--- src/rtl/waveform_uart_tx_if.sv ---
// Control and sample-buffer read bus of the waveform UART serialiser.
// The slave modport is the serialiser; the master is the host plus capture/FIR buffer side.
interface waveform_uart_tx_if #(
  parameter int SAMPLE_W    = 14,
  parameter int NUM_SAMPLES = 1000,
  parameter int NUM_CH      = 2
);
  localparam int CH_W   = (NUM_CH > 1) ? $clog2(NUM_CH) : 1;
  localparam int ADDR_W = (NUM_SAMPLES > 1) ? $clog2(NUM_SAMPLES) : 1;

  // transfer control
  logic                start;
  logic                abort;
  logic [NUM_CH-1:0]   ch_mask;
  logic [15:0]         wave_number;
  logic                busy;
  logic                done;
  logic                aborted;

  // one-cycle-latency buffer read port
  logic                rd_en;
  logic [CH_W-1:0]     rd_ch;
  logic [ADDR_W-1:0]   rd_addr;
  logic [SAMPLE_W-1:0] rd_data;

  modport master (
    output start, abort, ch_mask, wave_number, rd_data,
    input  busy, done, aborted, rd_en, rd_ch, rd_addr
  );

  modport slave (
    input  start, abort, ch_mask, wave_number, rd_data,
    output busy, done, aborted, rd_en, rd_ch, rd_addr
  );
endinterface

--- src/rtl/waveform_uart_tx.sv ---
// Streams captured waveform channels out of a sample buffer as 3-byte UART records
// (sample hi, sample lo, record index) followed by a 2-byte wave-number trailer.
module waveform_uart_tx #(
  parameter int SAMPLE_W     = 14,
  parameter int NUM_SAMPLES  = 1000,
  parameter int NUM_CH       = 2,
  parameter int CLKS_PER_BIT = 1,
  parameter int STOP_BITS    = 3
) (
  input  logic                clk,
  input  logic                rst_n,
  waveform_uart_tx_if.slave   bus,
  output logic                uart_tx
);

  localparam int CH_W   = (NUM_CH > 1) ? $clog2(NUM_CH) : 1;
  localparam int ADDR_W = (NUM_SAMPLES > 1) ? $clog2(NUM_SAMPLES) : 1;
  localparam int CNT_W  = (CLKS_PER_BIT > 1) ? $clog2(CLKS_PER_BIT) : 1;

  // Frame bit index: 0 = start, 1..8 = data LSB first, 9.. = stop bits.
  localparam logic [3:0]        BIT_LAST  = 4'(8 + STOP_BITS);
  localparam logic [CNT_W-1:0]  CNT_LAST  = CNT_W'(CLKS_PER_BIT - 1);
  localparam logic [ADDR_W-1:0] ADDR_LAST = ADDR_W'(NUM_SAMPLES - 1);

  typedef enum logic [2:0] {
    S_IDLE,
    S_FETCH,
    S_WAIT,
    S_SEND,
    S_TRAILER,
    S_DONE
  } state_t;

  state_t            state;
  logic [NUM_CH-1:0] mask_q;
  logic [15:0]       wave_q;
  logic [15:0]       sample_q;
  logic [15:0]       rec_idx;
  logic [CNT_W-1:0]  clk_cnt;
  logic [3:0]        bit_idx;
  logic [1:0]        byte_idx;
  logic              abort_pend;

  // Lowest enabled channel strictly above 'after'; MSB of the result is the found flag.
  function automatic logic [CH_W:0] next_channel(input logic [NUM_CH-1:0] mask, input int after);
    logic [CH_W:0] r;
    r = '0;
    for (int i = NUM_CH - 1; i >= 0; i--) begin
      if (mask[i] && (i > after)) r = {1'b1, CH_W'(i)};
    end
    return r;
  endfunction

  logic [CH_W:0] first_ch;
  logic [CH_W:0] next_ch;
  logic [7:0]    cur_byte;
  logic [1:0]    last_byte;
  logic          next_bit;
  logic          abort_now;

  // NOTE: every always_comb output gets a default first, so no path can infer a latch.
  always_comb begin
    first_ch  = next_channel(bus.ch_mask, -1);
    next_ch   = next_channel(mask_q, int'(bus.rd_ch));
    cur_byte  = 8'h00;
    last_byte = 2'd2;
    if (state == S_TRAILER) begin
      last_byte = 2'd1;
      cur_byte  = (byte_idx == 2'd0) ? wave_q[15:8] : wave_q[7:0];
    end else begin
      case (byte_idx)
        2'd0:    cur_byte = sample_q[15:8];
        2'd1:    cur_byte = sample_q[7:0];
        default: cur_byte = rec_idx[7:0];
      endcase
    end
    // Level for frame bit (bit_idx + 1): a data bit while bit_idx <= 7, otherwise stop.
    next_bit  = (bit_idx >= 4'd8) ? 1'b1 : cur_byte[bit_idx[2:0]];
    abort_now = abort_pend | bus.abort;
  end

  // NOTE: sequential state uses non-blocking assignments only, so every flop sees pre-edge values.
  always_ff @(posedge clk or negedge rst_n) begin
    if (!rst_n) begin
      state       <= S_IDLE;
      uart_tx     <= 1'b1;
      bus.busy    <= 1'b0;
      bus.done    <= 1'b0;
      bus.aborted <= 1'b0;
      bus.rd_en   <= 1'b0;
      bus.rd_ch   <= '0;
      bus.rd_addr <= '0;
      mask_q      <= '0;
      wave_q      <= '0;
      sample_q    <= '0;
      rec_idx     <= '0;
      clk_cnt     <= '0;
      bit_idx     <= '0;
      byte_idx    <= '0;
      abort_pend  <= 1'b0;
    end else begin
      bus.done    <= 1'b0;
      bus.aborted <= 1'b0;
      bus.rd_en   <= 1'b0;
      if (bus.busy && bus.abort) abort_pend <= 1'b1;

      case (state)
        S_IDLE: begin
          abort_pend <= 1'b0;
          if (bus.start) begin
            mask_q   <= bus.ch_mask;
            wave_q   <= bus.wave_number;
            rec_idx  <= '0;
            clk_cnt  <= '0;
            bit_idx  <= '0;
            byte_idx <= '0;
            bus.busy <= 1'b1;
            if (first_ch[CH_W]) begin
              state       <= S_FETCH;
              bus.rd_en   <= 1'b1;
              bus.rd_ch   <= first_ch[CH_W-1:0];
              bus.rd_addr <= '0;
            end else begin
              state   <= S_TRAILER;
              uart_tx <= 1'b0;
            end
          end
        end

        S_FETCH: begin
          if (abort_now) begin
            state       <= S_IDLE;
            bus.busy    <= 1'b0;
            bus.aborted <= 1'b1;
            abort_pend  <= 1'b0;
          end else begin
            state <= S_WAIT;
          end
        end

        S_WAIT: begin
          if (abort_now) begin
            state       <= S_IDLE;
            bus.busy    <= 1'b0;
            bus.aborted <= 1'b1;
            abort_pend  <= 1'b0;
          end else begin
            sample_q <= 16'(bus.rd_data);
            rec_idx  <= rec_idx + 16'd1;
            clk_cnt  <= '0;
            bit_idx  <= '0;
            byte_idx <= '0;
            uart_tx  <= 1'b0;
            state    <= S_SEND;
          end
        end

        S_SEND, S_TRAILER: begin
          if (clk_cnt != CNT_LAST) begin
            clk_cnt <= clk_cnt + 1'b1;
          end else begin
            clk_cnt <= '0;
            if (bit_idx != BIT_LAST) begin
              bit_idx <= bit_idx + 1'b1;
              uart_tx <= next_bit;
            end else begin
              // Byte boundary: the only point where abort, record and trailer steps happen.
              bit_idx <= '0;
              if (abort_now) begin
                state       <= S_IDLE;
                uart_tx     <= 1'b1;
                bus.busy    <= 1'b0;
                bus.aborted <= 1'b1;
                abort_pend  <= 1'b0;
              end else if (byte_idx != last_byte) begin
                byte_idx <= byte_idx + 1'b1;
                uart_tx  <= 1'b0;
              end else begin
                byte_idx <= '0;
                if (state == S_TRAILER) begin
                  state    <= S_DONE;
                  uart_tx  <= 1'b1;
                  bus.busy <= 1'b0;
                  bus.done <= 1'b1;
                end else if (bus.rd_addr != ADDR_LAST) begin
                  state       <= S_FETCH;
                  uart_tx     <= 1'b1;
                  bus.rd_en   <= 1'b1;
                  bus.rd_addr <= bus.rd_addr + 1'b1;
                end else if (next_ch[CH_W]) begin
                  state       <= S_FETCH;
                  uart_tx     <= 1'b1;
                  bus.rd_en   <= 1'b1;
                  bus.rd_ch   <= next_ch[CH_W-1:0];
                  bus.rd_addr <= '0;
                end else begin
                  state   <= S_TRAILER;
                  uart_tx <= 1'b0;
                end
              end
            end
          end
        end

        S_DONE: begin
          state <= S_IDLE;
        end

        default: begin
          state   <= S_IDLE;
          uart_tx <= 1'b1;
        end
      endcase
    end
  end

endmodule

--- src/flat_wrapper.sv ---
// flat-port wrapper written by rule: the top's interface ports become plain ports
module waveform_uart_tx_flat 
#(
  parameter int SAMPLE_W     = 14,
  parameter int NUM_SAMPLES  = 1000,
  parameter int NUM_CH       = 2,
  parameter int CLKS_PER_BIT = 1,
  parameter int STOP_BITS    = 3
)
  (clk, rst_n, uart_tx, bus_start, bus_abort, bus_ch_mask, bus_wave_number, bus_rd_data, bus_busy, bus_done, bus_aborted, bus_rd_en, bus_rd_ch, bus_rd_addr);
  waveform_uart_tx_if #(.SAMPLE_W(SAMPLE_W), .NUM_SAMPLES(NUM_SAMPLES), .NUM_CH(NUM_CH)) bus_i ();
  input  logic clk;
  input  logic rst_n;
  output logic uart_tx;
  input wire logic [$bits(bus_i.start)-1:0] bus_start;
  input wire logic [$bits(bus_i.abort)-1:0] bus_abort;
  input wire logic [$bits(bus_i.ch_mask)-1:0] bus_ch_mask;
  input wire logic [$bits(bus_i.wave_number)-1:0] bus_wave_number;
  input wire logic [$bits(bus_i.rd_data)-1:0] bus_rd_data;
  output wire logic [$bits(bus_i.busy)-1:0] bus_busy;
  output wire logic [$bits(bus_i.done)-1:0] bus_done;
  output wire logic [$bits(bus_i.aborted)-1:0] bus_aborted;
  output wire logic [$bits(bus_i.rd_en)-1:0] bus_rd_en;
  output wire logic [$bits(bus_i.rd_ch)-1:0] bus_rd_ch;
  output wire logic [$bits(bus_i.rd_addr)-1:0] bus_rd_addr;
  assign bus_i.start = bus_start;
  assign bus_i.abort = bus_abort;
  assign bus_i.ch_mask = bus_ch_mask;
  assign bus_i.wave_number = bus_wave_number;
  assign bus_i.rd_data = bus_rd_data;
  assign bus_busy = bus_i.busy;
  assign bus_done = bus_i.done;
  assign bus_aborted = bus_i.aborted;
  assign bus_rd_en = bus_i.rd_en;
  assign bus_rd_ch = bus_i.rd_ch;
  assign bus_rd_addr = bus_i.rd_addr;
  waveform_uart_tx #(.SAMPLE_W(SAMPLE_W), .NUM_SAMPLES(NUM_SAMPLES), .NUM_CH(NUM_CH), .CLKS_PER_BIT(CLKS_PER_BIT), .STOP_BITS(STOP_BITS)) u_core (.clk(clk), .rst_n(rst_n), .bus(bus_i), .uart_tx(uart_tx));
endmodule
--- config.mk ---
export PLATFORM = ihp-sg13g2
export DESIGN_NAME = waveform_uart_tx_flat
export DESIGN_NICKNAME = d
export VERILOG_FILES = /design/src/rtl/waveform_uart_tx_if.sv /design/src/rtl/waveform_uart_tx.sv /design/src/flat_wrapper.sv
export SDC_FILE = /design/constraint.sdc
export NUM_CORES = 1
export LEC_CHECK = 0
export ABC_CLOCK_PERIOD_IN_PS = 1350
export BUFFER_PORTS_ARGS = -buffer_cell sg13g2_buf_2
export CAP_MARGIN = 10
export CORE_ASPECT_RATIO = 1.4
export CORE_UTILIZATION = 35
export CTS_CLUSTER_DIAMETER = 60
export CTS_CLUSTER_SIZE = 8
export DETAILED_ROUTE_END_ITERATION = 7
export PLACE_DENSITY = 0.64
export SKIP_LAST_GASP = 1
export SLEW_MARGIN = 30
export SYNTH_ARGS = -nofsm -noshare
export SYNTH_HDL_FRONTEND = slang
export SYNTH_SLANG_ARGS = --single-unit
--- constraint.sdc ---
create_clock -name clk -period 1.35 [get_ports clk]
set_input_delay 0.0675 -clock clk [delete_from_list [all_inputs] [get_ports clk]]
set_output_delay 0.0675 -clock clk [all_outputs]
set_load 0.01 [all_outputs]
==> results.md, run 1 <==
| Quantity | Reported | Unit |
|:---|:---|:---|
| Initial core utilization | 0.358 | - |
| Total I/O pin count | 52 | - |
| Overflow left after global routing | 0 | - |
| Setup WS pre-CTS | -2.35 | ps |
| Metal2 layer usage reported by global route | 0.165 | - |
| Synthesized flop and latch total | 65 | - |
| Worst Setup End Kind | flip-flop | - |
| Most common cell after layout, fill and taps aside | sg13g2_buf_2 | - |
| Data required time at the worst endpoint | 1530 | ps |
| Total Routing Usage GR | 0.0631 | - |
| Antenna Violating Nets Remaining | 0 | - |
| Critical Path, Cell by Cell | buf_2 > nand3b_1 > o21ai_1 > a21o_2 > nand3_1 > buf_4 > or3_1 > a21oi_2 | - |
| Total Die Area | 0.0286 | mm^2 |
| Portion of the post-synthesis area used by sequential elements | 0.508 | - |
| IO buf count | 51 | - |
| Violations in the final reports | fanout limit | - |
| Core Region | 0.0175 | mm^2 |
| Class of the worst hold path | in2async | - |
| WS Path Type | reg2reg | - |
| Top library cells by usage in the layout, fill and taps aside | 63 x sg13g2_buf_2, 62 x sg13g2_dfrbpq_1, 60 x sg13g2_buf_1, 40 x sg13g2_mux2_1, 34 x sg13g2_o21ai_1 | - |
| Cell at the root of the clock tree | sg13g2_buf_8 | - |
| Count of clock tree sinks | 65 | - |
| Horizontal extent of the die | 148 | um |
| Peak VDD IR | 0.0188 | V |
| Final worst slack | 66.3 | ps |
| Kind of cell with the highest combined delay on the critical path | simple AND/OR/NAND/NOR gates | - |
| Pin count of the biggest net entering global routing | 17 | - |
| Routed via count divided by cell count | 6.01 | - |
| H-tree depth | 4 | - |
| Max-fanout violation count | 1 | - |
| Simple-gate share of the synthesized area | 0.177 | - |
| Clock skew | 8.17 | ps |
| Biggest fanout along the worst timing path | 8 | - |
| Clock Tree Buf Depth | 2 | - |
| Antenna Cells | 0 | - |
| Number of setup violations in the final report | 0 | - |
| Crit start category | flip-flop | - |
| Via count of the first global-routing pass | 3218 | - |
| GR Layer Usage Metal4 | 0.00499 | - |
| Largest stage delay on the critical path | 190 | ps |
| Number of design-rule violations left by the first detailed-router iteration | 131 | - |
| Die Y | 193 | um |
| Area fraction in compound gates after synthesis | 0.120 | - |
| Final critical path time including I/O delays and setup | 1280 | ps |
| Max-slew violations | 0 | - |
| Transition time at the pin with the least slew margin | 245 | ps |
| Post-Syn Nets | 378 | - |
| Fraction of Metal3 tracks used by global routing | 0.0919 | - |
| Xor-xnor portion of the synthesized cell area | 0.0116 | - |
| Number of buffers created by CTS | 17 | - |
| Total DRC errors in the routed layout | 0 | - |
| Post-layout net count | 544 | - |
| Cell area after technology mapping | 0.00627 | mm^2 |
| Metal4 wire length | 679 | um |
| Layout-stage area growth over the synthesis result | 37.8 | % |
| Proportion of layout cells with a drive suffix above 1 | 0.196 | - |
| Routed wire length | 12800 | um |
| Tap cell count | 0 | - |
| Crit path buf inv count | 2 | - |
| Multiplexer share of the synthesized area | 0.146 | - |
| Tot Pwr | 8790 | uW |
| Number of hold violations in the final report | 0 | - |
| Unique masters post-synth | 34 | - |
| Total half-perimeter wirelength after legalization and detailed placement | 9870 | um |
| Worst max-slew margin expressed relative to the limit | 0.902 | - |
| Wl on Metal2 | 6960 | um |
| Setup TNS | 0 | ps |
| Routed WL per cell | 24.5 | um |
| Most crowded layer after global routing | Metal2 | - |
| Clock-pin slew of the registers on the worst-case setup and hold paths | 30 | ps |
| Arrival time of the worst setup path | 1460 | ps |
| Cell with the biggest individual delay on the critical path | sg13g2_dfrbpq_2 | - |
| Routed wl Metal3 | 5120 | um |
| LEAKAGE | 0.622 | uW |
| Antenna violations before repair | 0 | - |
| Number of vias after detailed routing | 3132 | - |
| Total power density per cell area | 1020 | mW/mm^2 |
| Global-route wire length before repair | 20200 | um |
| Post-layout utilization of the core | 0.494 | - |
| # rows | 41 | - |
| GP Congestion | 0.487 | - |
| Final Cycle Share | 0.951 | - |
| Reported max-cap violation count | 0 | - |
| Combinational family with the most area after synthesis | simple AND/OR/NAND/NOR gates | - |
| TritonCTS clock tree | built | - |
| Detailed-routing iteration count for the pre-antenna-repair pass | 4 | - |
| Worst hold slack | 25.2 | ps |
| Gate count after technology mapping | 342 | - |
| Max Clk Rate | 779 | MHz |
| Clock insertion delay at the later pin of the skew report | 300 | ps |
| Number of fill cells | 983 | - |
| Status | complete, but fails checks | - |
| Synth Area per Inst | 18.3 | um^2 |
| Count of yosys warnings during synthesis | 1 | - |
per-stage QoR:
stage               cell area, um^2  std cells
finish                         8640        521
floorplan                      6270        342
global placement               7180        448
detailed placement             7180        448
global route                   8640        521
CTS                            8550        514
cell type report:
| type | count | area [um^2] | area share |
|---|---|---|---|
| Inverter | 15 | 81.6 | 0.00945 |
| Multi-Input combinational cell | 247 | 2880 | 0.333 |
| Clock inverter | 15 | 81.6 | 0.00945 |
| Clock buffer | 17 | 749 | 0.0868 |
| Timing Repair Buffer | 162 | 1660 | 0.192 |
| Sequential cell | 65 | 3190 | 0.369 |
cell usage after synthesis (all sizes together):
| library cell | count | area (um^2) |
|---|---|---|
| a21o | 6 | 78.0 |
| and2 | 5 | 45.4 |
| nand2b | 9 | 81.6 |
| nor2b | 4 | 43.5 |
| nor2 | 34 | 254 |
| nand3 | 12 | 109 |
| or4 | 2 | 29.0 |
| a21oi | 23 | 209 |
| nor3 | 11 | 107 |
| or2 | 5 | 45.4 |
| a22oi | 8 | 86.8 |
| buf | 15 | 145 |
| inv | 15 | 81.6 |
| and4 | 1 | 14.5 |
| a221oi | 5 | 72.6 |
| mux2 | 40 | 726 |
| nand4 | 8 | 87.1 |
| nor4 | 5 | 76.2 |
| mux4 | 5 | 191 |
| nand2 | 18 | 131 |
| o21ai | 34 | 308 |
| dfrbpq | 65 | 3180 |
| xor2 | 5 | 72.6 |
| or3 | 5 | 63.5 |
| and3 | 1 | 12.7 |
| nand3b | 1 | 12.7 |
logic make-up (layout without fill, tap and decap cells):
logic type	count (synthesis)	after routing
buf+inv	30	209
flops	65	65
xor+xnor	5	5
compound gates	76	76
mux	45	45
simple gates	121	121
registers in the layout (all words and copies together), names as in the netlist, 2 cells and up:
signal,count
u_core.bit_idx,4
u_core.bus.rd_addr,10
u_core.byte_idx,2
u_core.rec_idx,8
u_core.sample_q,14
u_core.state,3
u_core.wave_q,16
layer usage:
layer,share of wire,vias up
Metal1,-,1639
Metal2,0.55,1402
Metal3,0.40,91
Metal4,0.053,0
Metal5,0,-
report_power, final:
| part | internal, uW | total (uW) | switching [uW] |
|---|---|---|---|
| Sequential | 3540 | 3790 | 252 |
| Combinational | 1300 | 2480 | 1180 |
| Clock | 1800 | 2520 | 716 |
| Total | 6650 | 8790 | 2150 |
final timing paths:
path                              startpoint                     to  slack [ps]  cells after the start
min                                    rst_n      u_core.abort_pend          30                      1
max reg2reg                  u_core.state[2]  u_core.bus.rd_addr[5]          70                      8
max in group asynchronous              rst_n     u_core.sample_q[3]         880                      3
min in group clk              bus_ch_mask[0]       u_core.bus.rd_ch          40                      3
min reg2reg                u_core.abort_pend      u_core.abort_pend         300                      2
max                          u_core.state[2]  u_core.bus.rd_addr[5]          70                      8
what timing repair did:
item / CTS / global route
setup buffers: 2 / 7
endpoints found under the hold margin: 32 / 0
hold buffers: 32 / 0
pin swaps: 0 / 5
endpoints found under the setup margin: 3 / 13
gates resized for setup: 0 / 12
(Power assumes the default switching activity.)
==> run 2, diff against run 1 <==
CORE_MARGIN = 17   (was unset)
==> run 2 against run 1 <==
  * The flow still finishes with violations (fanout limit)
  * Hold slack improved by 14 ps
  * Sequential power barely moved
  * Die area fell by 1.2%
  * Total power rose by 0.15%
  * Critical path type unchanged
  * Largest cell class unchanged
==> results.md, run 2 (synthesis gave the netlist of run 1 again) <==
| Quantity | Reported | Unit | Change |
|:---|:---|:---|:---|
| Total I/O pin count | 52 | - | unchanged |
| Worst max-slew margin expressed relative to the limit | 0.896 | - | was 0.902 |
| Worst hold slack | 38.7 | ps | was 25.2 ps |
| Max Clk Rate | 770 | MHz | was 779 MHz |
| Count of clock tree sinks | 65 | - | unchanged |
| # rows | 41 | - | unchanged |
| Initial core utilization | 0.358 | - | unchanged |
| Number of vias after detailed routing | 3146 | - | was 3132 |
| Antenna Violating Nets Remaining | 0 | - | unchanged |
| Class of the worst hold path | in2reg | - | was in2async |
| Tot Pwr | 8810 | uW | was 8790 uW |
| Tap cell count | 0 | - | unchanged |
| Total half-perimeter wirelength after legalization and detailed placement | 9990 | um | was 9870 um |
| Final worst slack | 50.8 | ps | was 66.3 ps |
| Data required time at the worst endpoint | 1520 | ps | was 1530 ps |
| Setup TNS | 0 | ps | unchanged |
| Biggest registers after layout | u_core.wave_q (16), u_core.sample_q (14), u_core.bus.rd_addr (10) | - | unchanged |
| Arrival time of the worst setup path | 1470 | ps | was 1460 ps |
| Sequential fraction of design power | 0.432 | - | was 0.431 |
| Crit start category | flip-flop | - | unchanged |
| Antenna violations before repair | 0 | - | unchanged |
| Layout-stage area growth over the synthesis result | 37.6 | % | was 37.8% |
| Routed via count divided by cell count | 6.09 | - | was 6.01 |
| Antenna Cells | 0 | - | unchanged |
| TritonCTS clock tree | built | - | unchanged |
| Total Routing Usage GR | 0.0650 | - | was 0.0631 |
| Power share of the clock group | 0.287 | - | about the same |
| Violations in the final reports | fanout limit | - | unchanged |
| Flip-flop count of the largest register after layout | 16 | - | unchanged |
| Reported max-cap violation count | 0 | - | unchanged |
| Combinational share of power | 0.282 | - | about the same |
| Proportion of layout cells with a drive suffix above 1 | 0.199 | - | was 0.196 |
| Clock-pin slew of the registers on the worst-case setup and hold paths | 30 | ps | about the same |
| Number of buffers created by CTS | 17 | - | unchanged |
| Number of hold violations in the final report | 0 | - | unchanged |
| Horizontal extent of the die | 147 | um | was 148 um |
| Clock Tree Buf Depth | 2 | - | unchanged |
| WS Path Type | reg2reg | - | unchanged |
| GP Congestion | 0.481 | - | was 0.487 |
| Total power density per cell area | 1020 | mW/mm^2 | about the same |
| Final critical path time including I/O delays and setup | 1300 | ps | was 1280 ps |
| Via count of the first global-routing pass | 3201 | - | was 3218 |
| Net switching power | 2150 | uW | about the same |
| Transition time at the pin with the least slew margin | 261 | ps | was 245 ps |
| Final Instance Count excl. Fillers | 517 | - | was 521 |
| Max-slew violations | 0 | - | unchanged |
| Clock insertion delay at the later pin of the skew report | 300 | ps | about the same |
| Detailed-routing iteration count for the pre-antenna-repair pass | 5 | - | was 4 |
| Min-Delay Startpoint | bus_ch_mask[0] | - |  |
| Core Region | 0.0175 | mm^2 | unchanged |
| Clock skew | 10.0 | ps | was 8.17 ps |
| Setup WS pre-CTS | 34.5 | ps | was -2.35 ps |
| Cell at the root of the clock tree | sg13g2_buf_8 | - | unchanged |
| Status | complete, but fails checks | - | unchanged |
| Routed WL per cell | 25.2 | um | was 24.5 um |
| Die Y | 192 | um | was 193 um |
| Top library cells by usage in the layout, fill and taps aside | 62 x sg13g2_buf_2, 60 x sg13g2_dfrbpq_1, 56 x sg13g2_buf_1, 40 x sg13g2_mux2_1, 34 x sg13g2_o21ai_1 | - | was 63 x sg13g2_buf_2, 62 x sg13g2_dfrbpq_1, 60 x sg13g2_buf_1, 40 x sg13g2_mux2_1, 34 x sg13g2_o21ai_1 |
| Switching share of power | 0.244 | - | about the same |
| IO buf count | 51 | - | unchanged |
| Worst Setup End Kind | flip-flop | - | unchanged |
| Total DRC errors in the routed layout | 0 | - | unchanged |
| Biggest fanout along the worst timing path | 8 | - | unchanged |
| Total internal power | 6660 | uW | was 6650 uW |
| Routed wire length | 13000 | um | was 12800 um |
| Pin count of the biggest net entering global routing | 17 | - | unchanged |
| Number of design-rule violations left by the first detailed-router iteration | 191 | - | was 131 |
| LEAKAGE | 0.620 | uW | was 0.622 uW |
| Largest register by flop count | u_core.wave_q | - | unchanged |
| Max-fanout violation count | 1 | - | unchanged |
| H-tree depth | 4 | - | unchanged |
| Peak VDD IR | 0.0129 | V | was 0.0188 V |
| Source of the critical timing path | u_core.state[0] | - | was u_core.state[2] |
| Dpl cells | 446 | - | was 448 |
| Global-route wire length before repair | 20600 | um | was 20200 um |
| Overflow left after global routing | 0 | - | unchanged |
| Post-layout net count | 540 | - | was 544 |
| Beginning of the worst register-to-register path | u_core.state[0] | - | was u_core.state[2] |
| Final Cycle Share | 0.962 | - | was 0.951 |
| Total Die Area | 0.0283 | mm^2 | was 0.0286 mm^2 |
| Number of setup violations in the final report | 0 | - | unchanged |
| Most common cell after layout, fill and taps aside | sg13g2_buf_2 | - | unchanged |
-- run 2: cell count changes in the layout (fill, tap and decap cells not counted) --
cell | previous run | this run
sg13g2_dfrbpq_1 | 62 | 60
sg13g2_a21oi_2 | 3 | 2
sg13g2_dlygate4sd3_1 | 32 | 33
sg13g2_nor4_1 | 3 | 2
sg13g2_buf_2 | 63 | 62
sg13g2_dfrbpq_2 | 3 | 5
sg13g2_buf_1 | 60 | 56
sg13g2_nor4_2 | 2 | 3
sg13g2_a21oi_1 | 20 | 21
-- run 2: repair_timing --
| item | CTS | global route |
|---|---|---|
| setup buffers | 0 | 7 |
| setup endpoints to repair | 0 | 19 |
| hold endpoints to repair | 34 | 0 |
| resized for setup | 0 | 15 |
| hold buffers | 33 | 0 |
-- run 2: final timing paths --
kind	end	slack (ps)	cells past startpoint
setup / recovery	u_core.bus.rd_addr[6]	50	7
hold / removal	u_core.bus.rd_ch	40	3
setup reg to reg	u_core.bus.rd_addr[6]	50	7
hold reg to reg	u_core.abort_pend	300	2
max in group asynchronous	u_core.sample_q[10]	470	4
min in group asynchronous	u_core.bus.aborted	370	2
-- run 2: cell type report --
type	count	area, um^2
flip-flops and latches	65	3190
multi-input cells	247	2880
fillers	996	8860
clock buffers	17	749
repair buffers	158	1640
clock inverters	15	81.6
inverters	15	81.6
-- run 2: critical path: stages, from the launching register on --
cell and delay [ps]:
sg13g2_dfrbpq_2 210, sg13g2_or2_1 150, sg13g2_o21ai_1 130, sg13g2_a21o_2 140, sg13g2_nand3_1 160, sg13g2_buf_4 150, sg13g2_or3_1 160, sg13g2_a21oi_2 70
-- run 2: per-layer routing --
layer / wire length (um) / GRT usage / share of wire
Metal2: 7380 / 0.179 / 0.57
Metal3: 5160 / 0.0913 / 0.40
Metal4: 487 / 0.000977 / 0.037
Metal5: 0 / 0 / 0
-- run 2: metrics by stage --
| stage | utilization | cell area (um^2) |
|---|---|---|
| global route | 0.493 | 8620 |
| floorplan | - | 6270 |
| detailed placement | 0.410 | 7160 |
| finish | 0.493 | 8620 |
| global placement | 0.410 | 7160 |
| CTS | 0.488 | 8530 |
-- run 2: power by group through the flow --
stage / clock network [uW] / logic, uW / registers (uW)
floorplan: 0 / 1590 / 3750
global placement: 0 / 2310 / 3810
detailed placement: 0 / 2340 / 3830
CTS: 2560 / 2410 / 3800
global route: 2650 / 2710 / 3860
finish: 2520 / 2480 / 3800
